File: config.mk
export PLATFORM = asap7
export DESIGN_NAME = robo_step_scheduler_flat
export DESIGN_NICKNAME = d
export VERILOG_FILES = /design/src/rtl/robo_step_scheduler_if.sv /design/src/rtl/robo_step_scheduler.sv /design/src/flat_wrapper.sv
export SDC_FILE = /design/constraint.sdc
export NUM_CORES = 1
export LEC_CHECK = 0
export ABC_AREA = 1
export BUFFER_PORTS_ARGS = -buffer_cell BUFx2_ASAP7_75t_R
export CAP_MARGIN = 15
export CORE_MARGIN = 1
export CORE_UTILIZATION = 30
export CORNER = TC
export CTS_BUF_LIST = BUFx16f_ASAP7_75t_R
export DETAILED_ROUTE_END_ITERATION = 10
export SLEW_MARGIN = 20
export SYNTH_ARGS = -nofsm -noshare
export SYNTH_HDL_FRONTEND = slang
export SYNTH_SLANG_ARGS = --single-unit
export TNS_END_PERCENT = 30
File: constraint.sdc
# times in ps, capacitances in fF
create_clock -name clock -period 580 [get_ports clock]
set_input_delay 29 -clock clock [delete_from_list [all_inputs] [get_ports clock]]
set_output_delay 29 -clock clock [all_outputs]
set_load 1 [all_outputs]
File: src/rtl/robo_step_scheduler_if.sv
// Actuator operation handshake between the step scheduler and the motor/vacuum unit.
interface robo_step_scheduler_if;
    logic       act_valid;
    logic [1:0] act_op;
    logic       act_ready;

    modport master (output act_valid, output act_op, input act_ready);
    modport slave  (input act_valid, input act_op, output act_ready);
endinterface

File: src/rtl/robo_step_scheduler.sv
// Sequences one Robo mission: sense, sample commands, issue one actuator op per step,
// track pose/heading and stop on budget exhaustion or a fault.
module robo_step_scheduler #(
    parameter int unsigned ROWS          = 10,
    parameter int unsigned COLS          = 20,
    parameter int unsigned ROW_W         = 4,
    parameter int unsigned COL_W         = 5,
    parameter int unsigned CNT_W         = 24,
    parameter int unsigned REMOVE_CYCLES = 4
) (
    input  logic                  clock,
    input  logic                  reset,
    input  logic                  start,
    input  logic [ROW_W-1:0]      start_row,
    input  logic [COL_W-1:0]      start_col,
    input  logic [1:0]            start_dir,
    input  logic [CNT_W-1:0]      move_budget,
    input  logic                  cmd_forward,
    input  logic                  cmd_turn,
    input  logic                  cmd_remove,
    output logic                  sense_req,
    robo_step_scheduler_if.master act,
    output logic [ROW_W-1:0]      row,
    output logic [COL_W-1:0]      col,
    output logic [1:0]            dir,
    output logic [CNT_W-1:0]      moves_done,
    output logic                  busy,
    output logic                  done,
    output logic                  fault,
    output logic [1:0]            fault_code
);
    localparam int unsigned    RC_W   = (REMOVE_CYCLES > 1) ? $clog2(REMOVE_CYCLES) : 1;
    localparam logic [ROW_W-1:0] ROWS_L = ROW_W'(ROWS);
    localparam logic [COL_W-1:0] COLS_L = COL_W'(COLS);
    localparam logic [1:0] DIR_N = 2'b00, DIR_S = 2'b01, DIR_L = 2'b10, DIR_O = 2'b11;
    localparam logic [1:0] OP_FWD = 2'b00, OP_TURN = 2'b01, OP_REMOVE = 2'b10;
    localparam logic [1:0] FC_BOUND = 2'd1, FC_MULTI = 2'd2, FC_POSE = 2'd3;

    typedef enum logic [2:0] {
        S_IDLE, S_SENSE, S_SAMPLE, S_ISSUE, S_REMOVING, S_DONE, S_FAULT
    } state_t;

    state_t            state_q, state_d;
    logic [ROW_W-1:0]  row_q, row_d;
    logic [COL_W-1:0]  col_q, col_d;
    logic [1:0]        dir_q, dir_d;
    logic [CNT_W-1:0]  moves_q, moves_d;
    logic [CNT_W-1:0]  budget_q, budget_d;
    logic [1:0]        fcode_q, fcode_d;
    logic [2:0]        cmd_q, cmd_d;       // {remove, turn, forward}
    logic [RC_W-1:0]   rcnt_q, rcnt_d;

    logic              step_end;
    logic              multi_cmd;
    logic              start_ok;
    logic              fwd_blocked;
    logic [ROW_W-1:0]  fwd_row;
    logic [COL_W-1:0]  fwd_col;
    logic [1:0]        left_dir;

    assign multi_cmd = (cmd_q[0] & cmd_q[1]) | (cmd_q[0] & cmd_q[2]) | (cmd_q[1] & cmd_q[2]);
    assign start_ok  = (start_row != '0) && (start_row <= ROWS_L) &&
                       (start_col != '0) && (start_col <= COLS_L);

    always_comb begin
        fwd_row     = row_q;
        fwd_col     = col_q;
        fwd_blocked = 1'b0;
        left_dir    = DIR_N;
        unique case (dir_q)
            DIR_N: begin fwd_blocked = (row_q == ROW_W'(1)); fwd_row = row_q - ROW_W'(1); left_dir = DIR_O; end
            DIR_S: begin fwd_blocked = (row_q == ROWS_L);    fwd_row = row_q + ROW_W'(1); left_dir = DIR_L; end
            DIR_L: begin fwd_blocked = (col_q == COLS_L);    fwd_col = col_q + COL_W'(1); left_dir = DIR_N; end
            default: begin fwd_blocked = (col_q == COL_W'(1)); fwd_col = col_q - COL_W'(1); left_dir = DIR_S; end
        endcase
    end

    always_comb begin
        state_d       = state_q;
        row_d         = row_q;
        col_d         = col_q;
        dir_d         = dir_q;
        moves_d       = moves_q;
        budget_d      = budget_q;
        fcode_d       = fcode_q;
        cmd_d         = cmd_q;
        rcnt_d        = rcnt_q;
        step_end      = 1'b0;
        act.act_valid = 1'b0;
        act.act_op    = OP_FWD;

        unique case (state_q)
            S_IDLE, S_DONE, S_FAULT: begin
                if (start) begin
                    row_d    = start_row;
                    col_d    = start_col;
                    dir_d    = start_dir;
                    budget_d = move_budget;
                    moves_d  = '0;
                    fcode_d  = '0;
                    if (!start_ok) begin
                        state_d = S_FAULT;
                        fcode_d = FC_POSE;
                    end else if (move_budget == '0) begin
                        state_d = S_DONE;
                    end else begin
                        state_d = S_SENSE;
                    end
                end
            end
            S_SENSE: state_d = S_SAMPLE;
            S_SAMPLE: begin
                cmd_d   = {cmd_remove, cmd_turn, cmd_forward};
                state_d = S_ISSUE;
            end
            S_ISSUE: begin
                if (multi_cmd) begin
                    state_d = S_FAULT;
                    fcode_d = FC_MULTI;
                end else if (cmd_q == '0) begin
                    step_end = 1'b1;
                end else if (cmd_q[0] && fwd_blocked) begin
                    state_d = S_FAULT;
                    fcode_d = FC_BOUND;
                end else begin
                    act.act_valid = 1'b1;
                    act.act_op    = cmd_q[0] ? OP_FWD : (cmd_q[1] ? OP_TURN : OP_REMOVE);
                    if (act.act_ready) begin
                        if (cmd_q[0]) begin
                            row_d    = fwd_row;
                            col_d    = fwd_col;
                            step_end = 1'b1;
                        end else if (cmd_q[1]) begin
                            dir_d    = left_dir;
                            step_end = 1'b1;
                        end else begin
                            rcnt_d  = RC_W'(REMOVE_CYCLES - 1);
                            state_d = S_REMOVING;
                        end
                    end
                end
            end
            S_REMOVING: begin
                if (rcnt_q == '0) step_end = 1'b1;
                else              rcnt_d   = rcnt_q - RC_W'(1);
            end
            default: state_d = S_IDLE;
        endcase

        // Every step retires here, whichever path it took.
        if (step_end) begin
            moves_d = moves_q + CNT_W'(1);
            state_d = (moves_d == budget_q) ? S_DONE : S_SENSE;
        end
    end

    always_ff @(posedge clock or negedge reset) begin
        if (!reset) begin
            state_q  <= S_IDLE;
            row_q    <= '0;
            col_q    <= '0;
            dir_q    <= '0;
            moves_q  <= '0;
            budget_q <= '0;
            fcode_q  <= '0;
            cmd_q    <= '0;
            rcnt_q   <= '0;
        end else begin
            state_q  <= state_d;
            row_q    <= row_d;
            col_q    <= col_d;
            dir_q    <= dir_d;
            moves_q  <= moves_d;
            budget_q <= budget_d;
            fcode_q  <= fcode_d;
            cmd_q    <= cmd_d;
            rcnt_q   <= rcnt_d;
        end
    end

    assign sense_req  = (state_q == S_SENSE);
    assign busy       = (state_q == S_SENSE) || (state_q == S_SAMPLE) ||
                        (state_q == S_ISSUE) || (state_q == S_REMOVING);
    assign done       = (state_q == S_DONE);
    assign fault      = (state_q == S_FAULT);
    assign fault_code = fcode_q;
    assign row        = row_q;
    assign col        = col_q;
    assign dir        = dir_q;
    assign moves_done = moves_q;
endmodule

File: src/flat_wrapper.sv
// flat-port wrapper written by rule: the top's interface ports become plain ports
module robo_step_scheduler_flat 
#(
    parameter int unsigned ROWS          = 10,
    parameter int unsigned COLS          = 20,
    parameter int unsigned ROW_W         = 4,
    parameter int unsigned COL_W         = 5,
    parameter int unsigned CNT_W         = 24,
    parameter int unsigned REMOVE_CYCLES = 4
)
  (clock, reset, start, start_row, start_col, start_dir, move_budget, cmd_forward, cmd_turn, cmd_remove, sense_req, row, col, dir, moves_done, busy, done, fault, fault_code, act_act_valid, act_act_op, act_act_ready);
  robo_step_scheduler_if act_i ();
  input  logic clock;
  input  logic reset;
  input  logic start;
  input  logic [ROW_W-1:0] start_row;
  input  logic [COL_W-1:0] start_col;
  input  logic [1:0] start_dir;
  input  logic [CNT_W-1:0] move_budget;
  input  logic cmd_forward;
  input  logic cmd_turn;
  input  logic cmd_remove;
  output logic sense_req;
  output logic [ROW_W-1:0] row;
  output logic [COL_W-1:0] col;
  output logic [1:0] dir;
  output logic [CNT_W-1:0] moves_done;
  output logic busy;
  output logic done;
  output logic fault;
  output logic [1:0] fault_code;
  output wire logic [$bits(act_i.act_valid)-1:0] act_act_valid;
  output wire logic [$bits(act_i.act_op)-1:0] act_act_op;
  input wire logic [$bits(act_i.act_ready)-1:0] act_act_ready;
  assign act_act_valid = act_i.act_valid;
  assign act_act_op = act_i.act_op;
  assign act_i.act_ready = act_act_ready;
  robo_step_scheduler #(.ROWS(ROWS), .COLS(COLS), .ROW_W(ROW_W), .COL_W(COL_W), .CNT_W(CNT_W), .REMOVE_CYCLES(REMOVE_CYCLES)) u_core (.clock(clock), .reset(reset), .start(start), .start_row(start_row), .start_col(start_col), .start_dir(start_dir), .move_budget(move_budget), .cmd_forward(cmd_forward), .cmd_turn(cmd_turn), .cmd_remove(cmd_remove), .sense_req(sense_req), .act(act_i), .row(row), .col(col), .dir(dir), .moves_done(moves_done), .busy(busy), .done(done), .fault(fault), .fault_code(fault_code));
endmodule
# == After elaboration in Yosys (flattened, before gate mapping) ==
# Index checks and enable logic that the tools add are counted.
# totals
mem_bits_ro,0
input_bits,42
ram_bits,0
mem_count,0
output_inout_bits,44
latchBits,0
word_cells,156
register_bits,69
# op_classes
multipliers,0
shifts,0
n_reduce_logical,28
add_sub_neg,6
n_div,0
muxes,73
bitwise,5
eq_ne,33
order_cmp,2
# op_table
op,count
two-way mux 24 bit,3
two-way mux 2 bit,25
two-way mux 3 bit,11
AND reduction 8 bit,4
two-way mux 5 bit,6
"adder 24 x 1 -> 24 bit, second input constant",1
equality test 24 bit,1
logical NOT 24 bit,1
two-way mux 4 bit,6
case mux 5 bit (2 select lines),2
"inequality test 2 bit, second input constant",9
case mux 4 bit (2 select lines),2
case mux 3 bit (5 select lines),1
case mux 2 bit (2 select lines),3
two-way mux 1 bit,11
"inequality test 5 bit, second input constant",2
"equality test 3 bit, second input constant",3
nonzero test 2 bit,4
"equality test 3 x 2 -> 1 bit, second input constant",2
logical NOT 3 bit,2
"inequality test 2 x 1 -> 1 bit, second input constant",3
"inequality test 3 x 2 -> 1 bit, second input constant",2
case mux 2 bit (3 select lines),1
AND reduction 6 bit,1
31 further kinds,41

# == Logic depth before layout (Yosys ltp) ==
# Gate-level depths: netlist of the first run.
# logic_depth
word_depth,9
depth_mapped,14

# == Worst setup path after synthesis of the first run ==
# No wires, ideal clock.
# synth_timing
path_type,reg-to-reg
start,register u_core.state_q[0]
end,"register u_core.col_q[3], in the netlist u_core.col[3]"
setup_ps,28.3
synth_period_minus_slack_ps,350.7
arrival_ps,322.4
required_ps,551.7
setup_slack_ps,229.3
stages_incl_launch_ff,12
path_buffers,1
cell_sequence,DFFASRHQNx1 -> INVx1 -> OA21x2 -> AO21x2 -> INVx2 -> AND2x4 -> NOR2x1 -> AOI21x1 -> AND2x2 -> BUFx3 -> NAND2x1 -> OAI21x1
# synth_between
elab_chain_cells,4
elab_cells_between_ends,15
cone_classes,eq/ne: 10; mux: 1; reduce/logical: 4
# synth_lines
element,line,source
"start, declared",robo_step_scheduler.sv:43,"state_t state_q, state_d;"
"start signal, assigned",robo_step_scheduler.sv:169,state_q <= state_d;
equality test 3 bit or logical NOT 3 bit (tied branches),robo_step_scheduler.sv:92,unique case (state_q)
OR reduction 3 bit,robo_step_scheduler.sv:92,
inequality test 2 bit (no line) or nonzero test 2 bit (tied branches),--,
AND reduction 8 bit (no line),--,
"end signal, assigned",robo_step_scheduler.sv:171,col_q <= col_d;
"end, declared",robo_step_scheduler.sv:45,"logic [COL_W-1:0] col_q, col_d;"
# Parallel ways exist; a longest one is shown, timed or not.
# A chain may end at the register's enable or synchronous reset.

# == Worst setup path in the final report of the first run ==
# layout_timing
start,register u_core.state_q[1]
end,"register u_core.moves_q[15], in the netlist u_core.moves_done[15]"
# layout_between
elab_chain_cells,4
elab_cells_between_ends,11
cone_classes,eq/ne: 4; mux: 2; reduce/logical: 5
# layout_lines
element,line,source
"equality test 3 bit, or another cell as far along",robo_step_scheduler.sv:92,
case mux 1 bit (2 select lines) or OR reduction 3 bit (tied branches),robo_step_scheduler.sv:92,
nonzero test 2 bit (no line),--,
AND reduction 2 bit (no line),--,
"end signal, assigned",robo_step_scheduler.sv:173,moves_q <= moves_d;
"end, declared",robo_step_scheduler.sv:47,"logic [CNT_W-1:0] moves_q, moves_d;"
# Parallel ways exist; a longest one is shown, timed or not.

==> results of run 1 <==
-- kinds of logic after synthesis --
| group | after synthesis |
|---|---|
| buf+inv | 117 |
| flops | 69 |
| xor+xnor | 21 |
| fa+ha+maj | 1 |
| other cells | 1 |
| simple gates | 256 |
| compound gates | 148 |
-- power by group --
part | total [mW] | switching [mW] | internal [mW]
logic | 0.456 | 0.258 | 0.198
clock network | 0.178 | 0.0668 | 0.111
registers | 0.249 | 0.0586 | 0.191
-- worst min-delay path by stage --
stage                   start            endpoint  slack (ps)  cells past startpoint
6_report       move_budget[0]  u_core.budget_q[0]           4                      2
5_1_grt            cmd_remove     u_core.cmd_q[2]           2                      2
4_1_cts        move_budget[0]  u_core.budget_q[0]           2                      2
3_5_place_dp       cmd_remove     u_core.cmd_q[2]          55                      2
3_3_place_gp       cmd_remove     u_core.cmd_q[2]          55                      2
2_1_floorplan           reset  u_core.budget_q[0]           8                      0
-- critical path: stages (launching register included) --
cell         delay (ps)
DFFASRHQNx1          86
INVx2                23
OA21x2               30
AO21x2               33
INVx2                31
AND2x4               52
INVx2                39
NAND2x2              79
NOR2x1               26
AO21x2               30
-- layout make-up --
cell class | instances | area, um^2 | share of cell area (%)
clock buffer | 9 | 2.89 | 3.18
clock inverter | 7 | 0.525 | 0.577
inverter | 93 | 4.34 | 4.78
multi-input combinational | 426 | 44.0 | 48.5
sequential | 69 | 26.2 | 28.8
tap | 116 | 3.38 | 3.72
tie | 69 | 3.02 | 3.32
timing repair buffer | 89 | 6.55 | 7.20
-- metal layers --
layer | vias to the layer above | track usage, %
M7 | - | 0
M6 | 0 | 0
M5 | 0 | 1.36
M4 | 40 | 2.99
M3 | 280 | 12.0
M2 | 3064 | 15.1
M1 | 2184 | -
-- through the flow --
step | hold WS [ps] | cell area (um^2) | instances
finish | 4.08 | 90.9 | 878
global route | 2.33 | 90.9 | 878
CTS | 1.89 | 90.9 | 878
detailed placement | 54.9 | 87.5 | 862
global placement | 55.0 | 87.5 | 862
floorplan | 7.84 | 79.8 | 681
-- registers in the layout, summed over array words and instances, names as in the netlist --
name,count
u_core.moves_done,24
u_core.rcnt_q,2
u_core.budget_q,24
u_core.state_q,3
u_core.row,4
u_core.cmd_q,3
u_core.fault_code,2
u_core.col,5
u_core.dir,2
-- placed cells by master (no fill, tap or decap), types with 6 or more instances in the layout --
cell type	n
OAI21x1	38
DFFASRHQNx1	69
INVx1	78
TIEHIx1	69
AOI21x1	19
AND3x1	31
OA21x2	6
OAI22x1	14
NAND2x1	60
AND2x2	16
NOR2x1	95
NOR2x2	8
OR3x1	10
BUFx16f	9
XOR2x2	16
AO21x2	7
AO21x1	57
NAND3x1	11
BUFx2	85
INVx2	16
OR4x1	8
NAND2x2	7
==> flow_summary.json, run 1 <==
{
  "status": "finished clean",
  "grt_start_max_net_pins": 37,
  "drtIter0Drc": 77,
  "hold_buffers": 0,
  "fin_util_pct": 36.4,
  "ys_warn_count": 1,
  "layout-drive-gt1-share_pct": 25.1,
  "regToRegEndpoint": "u_core.moves_done[15]",
  "post-cts-setup-buffer-count": 0,
  "slew_headroom_pct": 52.1,
  "slew_viol_final": 0,
  "min_period_over_period_pct": 77.8,
  "cts_sinks": 69,
  "power_mw": 0.883,
  "worstSetupEndpoint": "u_core.moves_done[15]",
  "syn_area_per_cell_um2": 0.125,
  "hold_class": "in -> reg",
  "place_worst_setup_slack_ps": 135,
  "cp-end-kind": "flip-flop",
  "tightestPinTransition_ps": 153,
  "num_rows": 58,
  "insertion_delay_ps": 48,
  "setup_viol": 0,
  "critPathLaunch": "u_core.state_q[1]",
  "grt_pass1_wl_um": 2630,
  "cap_viol_max_count": 0,
  "core_area_um2": 249,
  "syn_inst": 613,
  "h-tree-depth": 3,
  "synth_common_cells": "NOR2x1 (95), INVx1 (78), DFFASRHQNx1 (69)",
  "routed_wl_um": 1660,
  "grt.overflow.total": 0,
  "dieArea_um2": 324,
  "route.m3.wl_um": 772,
  "topRoutingLayerUsed": "M5",
  "vias_per_cell": 6.34,
  "cp_data_required_time_ps": 620,
  "diodes": 0,
  "die_x_um": 18.0,
  "clockRootBuffer": "BUFx16f",
  "critPathMaxFanout": 27,
  "r2r_cells": 9,
  "grt_pass1_vias": 5128,
  "ff2ff_setup_slack_ps": 129,
  "grt_usage_pct": 6.40,
  "rsz0062_at_grt": "false",
  "synth_top_area_share_pct": 34.0,
  "syn_to_final_growth_pct": 18.3,
  "ys_ff_latch": 69,
  "fin_ws_ps": 129,
  "synth_xor_area_share_pct": 4.44,
  "synth-simple-area-share_pct": 31.9,
  "path_clk_slew_ps": 12,
  "cts_resized": 0,
  "worst-endpoint-arrival_ps": 491,
  "nFillCells": 1309,
  "post-synth-top-count-cell": "NOR2x1",
  "tritoncts": "done",
  "max_freq_mhz": 2220,
  "p_leak_nw": 64.3,
  "io_pins": 86,
  "final.setup.tns_ps": 0,
  "dr.pass1.iters": 4,
  "synth-adder-area-share_pct": 0.171,
  "fin_crit_ps": 451,
  "synth_cell_types": 38,
  "hold_violations": 0,
  "portBuffers": 85,
  "ant_nets": 0,
  "remaining_drc_errors": 0,
  "worstReg2RegStart": "u_core.state_q[1]",
  "seq_area_frac_synth_pct": 34.0,
  "die-height_um": 18.0,
  "cts_buffer_depth": 2,
  "wire_per_inst_um": 1.89,
  "worstSetupPathType": "reg -> reg",
  "synthesis.area_um2": 76.9,
  "fin_worst_skew_ps": 4.07,
  "hpwl_um": 1350,
  "synth_comb_area_leader": "simple AND/OR/NAND/NOR gates",
  "start_kind": "flip-flop",
  "m4WireLength_um": 173,
  "synth_top_flop_cell": "DFFASRHQNx1",
  "place_congestion": 0.557,
  "initial_core_util_pct": 30.8,
  "synth.area.top_cells": "DFFASRHQNx1 (34%), NOR2x1 (11%), NAND2x1 (6.8%)",
  "nets": 799,
  "p_per_area_mw_per_mm2": 9720,
  "synthArstFlopShare_pct": 100,
  "vias": 5568,
  "peakVddDrop_mv": 2.92,
  "yosys.area.top_type": "DFFASRHQNx1",
  "cts_buffers": 9,
  "wl_m2_um": 670,
  "synth-compound-area-share_pct": 20.8
}
Note: power is estimated with default switching activity, not from simulation.
==> run 2, diff against run 1 <==
Clock period 580 ps to 395 ps, I/O delays scaled along.
==> flow_summary.json, run 2 (synthesized netlist as in run 1, its figures left out) <==
{
  "pwr-share-seq_pct": 27.5,
  "status": "finished clean",
  "io_pins": 86,
  "syn_to_final_growth_pct": 20.6,
  "initial_core_util_pct": 30.8,
  "fin_worst_skew_ps": 4.02,
  "worstSetupPathType": "reg -> reg",
  "cts_resized": 0,
  "hpwl_um": 1360,
  "tightestPinTransition_ps": 199,
  "wire_per_inst_um": 1.86,
  "start_kind": "flip-flop",
  "final_cells": 900,
  "place_congestion": 0.545,
  "final_common_cell": "BUFx2",
  "layout-drive-gt1-share_pct": 26.9,
  "final.setup.tns_ps": 0,
  "dr.pass1.iters": 4,
  "remaining_drc_errors": 0,
  "core_area_um2": 249,
  "vias_per_cell": 6.23,
  "num_rows": 58,
  "drtIter0Drc": 73,
  "min_period_over_period_pct": 95.1,
  "vias": 5609,
  "clkPwrFrac_pct": 19.5,
  "dpl_cell_area_um2": 88.4,
  "worstReg2RegStart": "u_core.dir[1]",
  "grt_pass1_wl_um": 2650,
  "cap_viol_max_count": 0,
  "clockRootBuffer": "BUFx16f",
  "critPathMaxFanout": 24,
  "cp-end-kind": "flip-flop",
  "place_inst": 872,
  "die_x_um": 18.0,
  "cts_buffers": 9,
  "fin_crit_ps": 376,
  "peakVddDrop_mv": 4.12,
  "combPwrFrac_pct": 53.0,
  "path_clk_slew_ps": 11,
  "final_cell_mix": "BUFx2 (98), NOR2x1 (95), INVx1 (80), DFFASRHQNx1 (69), TIEHIx1 (69)",
  "critPathLaunch": "u_core.dir[1]",
  "tritoncts": "done",
  "grt_start_max_net_pins": 42,
  "dieArea_um2": 324,
  "post-cts-setup-buffer-count": 0,
  "diodes": 0,
  "portBuffers": 85,
  "cp_data_required_time_ps": 435,
  "grt.overflow.total": 0,
  "insertion_delay_ps": 48,
  "setup_viol": 0,
  "power_mw": 1.31,
  "grt_usage_pct": 6.40,
  "hold_buffers": 13,
  "hold_violations": 0,
  "worst-endpoint-arrival_ps": 415,
  "p_per_area_mw_per_mm2": 14200,
  "cts_buffer_depth": 2,
  "fin_ws_ps": 19.3,
  "routed_wl_um": 1670,
  "nets": 822,
  "intPower_mw": 0.748,
  "place_worst_setup_slack_ps": 21.5,
  "die-height_um": 18.0,
  "stdcell_area_um2": 92.7,
  "holdWs_ps": 2.94,
  "slew_headroom_pct": 37.7,
  "ant_nets": 0,
  "cts_sinks": 69,
  "swShare_pct": 42.9,
  "p_leak_nw": 66.7,
  "h-tree-depth": 3,
  "fin_util_pct": 37.1,
  "max_freq_mhz": 2660,
  "p_switching_mw": 0.563,
  "hold_class": "in -> async",
  "slew_viol_final": 0,
  "nFillCells": 1307,
  "rsz0062_at_grt": "false",
  "grt_pass1_vias": 5192
}
-- run 2: cell count changes in the layout (fill, tap and decap cells not counted) --
cell	previous run	this run
BUFx2	85	98
BUFx3	4	13
BUFx6f	0	1
INVx1	78	80
INVx2	16	13
INVx3	2	4
INVx4	3	1
INVx5	0	1
INVx6	1	0
-- run 2: layout make-up --
cell class	count	area, um^2	share of cell area, %
clock buffer	9	2.89	3.12
timing repair buffer	112	8.43	9.10
tap	116	3.38	3.65
clock inverter	6	0.394	0.425
multi-input combinational	426	44.0	47.5
tie	69	3.02	3.26
inverter	93	4.34	4.69
sequential	69	26.2	28.2
-- run 2: critical path: stages, from the launching register on --
cell         delay (ps)
DFFASRHQNx1          84
INVx4                21
NOR2x2               15
INVx2                16
OAI21x1              11
AND3x1               21
OAI21x1              26
NAND2x2              20
OAI21x1              22
INVx3                26
NAND2x2              18
BUFx6f               36
NOR2x1               17
AO21x2               27
-- run 2: routing by layer --
metal / global-route usage (%) / up-vias / wire [um]
M7: 0 / - / 0
M6: 0 / 0 / 0
M5: 1.86 / 0 / 57
M4: 2.39 / 50 / 142
M3: 12.3 / 249 / 785
M2: 14.8 / 3084 / 687
M1: - / 2226 / -
-- run 2: final timing paths --
check,to,slack (ps),cells past startpoint
min,u_core.moves_done[23],3,1
max reg2reg,u_core.moves_done[16],19,13
max in group asynchronous,u_core.col[4],279,2
min reg2reg,u_core.row[3],59,1
min in group clock,u_core.budget_q[10],7,3
max,u_core.moves_done[16],19,13
-- run 2: power groups by stage --
| stage | clock network (mW) | logic [mW] | registers [mW] |
|---|---|---|---|
| after floorplan | 0 | 0.616 | 0.349 |
| after global placement | 0 | 0.694 | 0.364 |
| after detailed placement | 0 | 0.696 | 0.364 |
| after CTS | 0.258 | 0.701 | 0.361 |
| after global routing | 0.264 | 0.735 | 0.366 |
| final | 0.255 | 0.695 | 0.361 |
==> run 3, diff against run 2 <==
Settings changed: CORE_ASPECT_RATIO from default to 0.75.
==> flow_summary.json, run 3 (synthesized netlist as in run 1, its figures left out) <==
{
  "cp_data_required_time_ps": 435,
  "place_congestion": 0.554,
  "remaining_drc_errors": 0,
  "slew_headroom_pct": 42.4,
  "status": "finished clean",
  "core_area_um2": 254,
  "diodes": 0,
  "drtIter0Drc": 126,
  "multi_input_area_um2": 44.0,
  "worstReg2RegStart": "u_core.dir[1]",
  "grt_start_max_net_pins": 40,
  "routed_wl_um": 1760,
  "setup_viol": 0,
  "cap_viol_max_count": 0,
  "path_clk_slew_ps": 15,
  "p_per_area_mw_per_mm2": 14400,
  "wire_per_inst_um": 1.98,
  "grt.overflow.total": 0,
  "num_rows": 51,
  "grt_pass1_wl_um": 2710,
  "peakVddDrop_mv": 3.40,
  "io_pins": 86,
  "die-height_um": 15.9,
  "layout-drive-gt1-share_pct": 27.4,
  "final.setup.tns_ps": 0,
  "tritoncts": "done",
  "cp-end-kind": "flip-flop",
  "tightestPinTransition_ps": 184,
  "fin_worst_skew_ps": 5.67,
  "worstSetupPathType": "reg -> reg",
  "start_kind": "flip-flop",
  "cts_resized": 0,
  "nets": 823,
  "ant_nets": 0,
  "hold_violations": 0,
  "die_x_um": 20.5,
  "grt_pass1_vias": 5209,
  "dieArea_um2": 325,
  "hold_class": "in -> async",
  "clockRootBuffer": "BUFx16f",
  "final_cell_mix": "BUFx2 (98), NOR2x1 (95), INVx1 (78), DFFASRHQNx1 (69), TIEHIx1 (69)",
  "insertion_delay_ps": 50,
  "portBuffers": 85,
  "max_freq_mhz": 2650,
  "p_leak_nw": 67.3,
  "hpwl_um": 1410,
  "cts_buffer_depth": 2,
  "h-tree-depth": 3,
  "cts_buffers": 9,
  "dpl_cell_area_um2": 88.2,
  "grt_usage_pct": 6.72,
  "syn_to_final_growth_pct": 20.8,
  "dr.pass1.iters": 3,
  "cts_sinks": 69,
  "slew_viol_final": 0,
  "nFillCells": 1270,
  "vias_per_cell": 6.55,
  "final_common_cell": "BUFx2",
  "critPathMaxFanout": 11,
  "regArea_um2": 26.2,
  "stdcell_area_um2": 92.9,
  "min_period_over_period_pct": 95.5,
  "fin_crit_ps": 377,
  "power_mw": 1.34,
  "worst-endpoint-arrival_ps": 418,
  "critPathLaunch": "u_core.dir[1]",
  "rsz0062_at_grt": "false",
  "initial_core_util_pct": 30.3,
  "vias": 5819
}
-- run 3: final timing paths --
path                            cells past startpoint               endpoint  slack, ps
worst max-delay path                               13  u_core.moves_done[13]         18
worst max register to register                     13  u_core.moves_done[13]         18
min in group clock                                  3        u_core.cmd_q[0]          4
max in group asynchronous                           2   u_core.fault_code[1]        282
worst min register to register                      1          u_core.row[3]         59
worst min-delay path                                1   u_core.moves_done[9]          1
-- run 3: cell type report --
cell class | count | share of cell area, %
Tie cell | 69 | 3.25
Clock inverter | 7 | 0.864
Clock buffer | 9 | 3.11
Timing Repair Buffer | 113 | 9.30
Inverter | 93 | 4.68
Multi-Input combinational cell | 426 | 47.4
Tap cell | 102 | 3.20
Sequential cell | 69 | 28.2
-- run 3: per-stage QoR --
step | util [%] | std cells | setup WS [ps] | hold WS (ps)
after detailed placement | 34.8 | 859 | 27.2 | 44.8
after CTS | 36.6 | 888 | 24.3 | 1.47
after global placement | 34.8 | 859 | 31.2 | 44.5
after global routing | 36.6 | 888 | 2.42 | 3.38
after floorplan | - | 681 | 44.3 | -1.41
final | 36.6 | 888 | 17.6 | 1.42
-- run 3: critical path, stage by stage, from the launching register on --
cell and delay (ps):
DFFASRHQNx1 86, INVx4 22, NOR2x2 16, INVx2 16, OAI21x1 11, AND3x1 20, OAI21x1 27, NAND2x2 21
OAI21x1 23, INVx3 17, NAND2x2 28, BUFx6f 33, NOR2x1 13, AO21x2 27
-- run 3: timing repair --
action / CTS / global route
hold endpoints to repair: 13 / 0
setup endpoints to repair: 0 / 0
hold buffers: 13 / 0
setup buffers: 0 / 0
-- run 3: report_power, final --
group,total [mW],leakage [nW],internal [mW],switching (mW)
Sequential,0.362,11.1,0.280,0.0820
Clock,0.267,5.28,0.164,0.103
Combinational,0.711,50.8,0.315,0.396
Total,1.34,67.3,0.759,0.581
-- run 3: layer usage --
layer	GRT usage, %	routed length, um
M7	0	0
M4	2.17	183
M6	0	0
M5	1.72	52
M2	18.8	836
M3	10.6	683
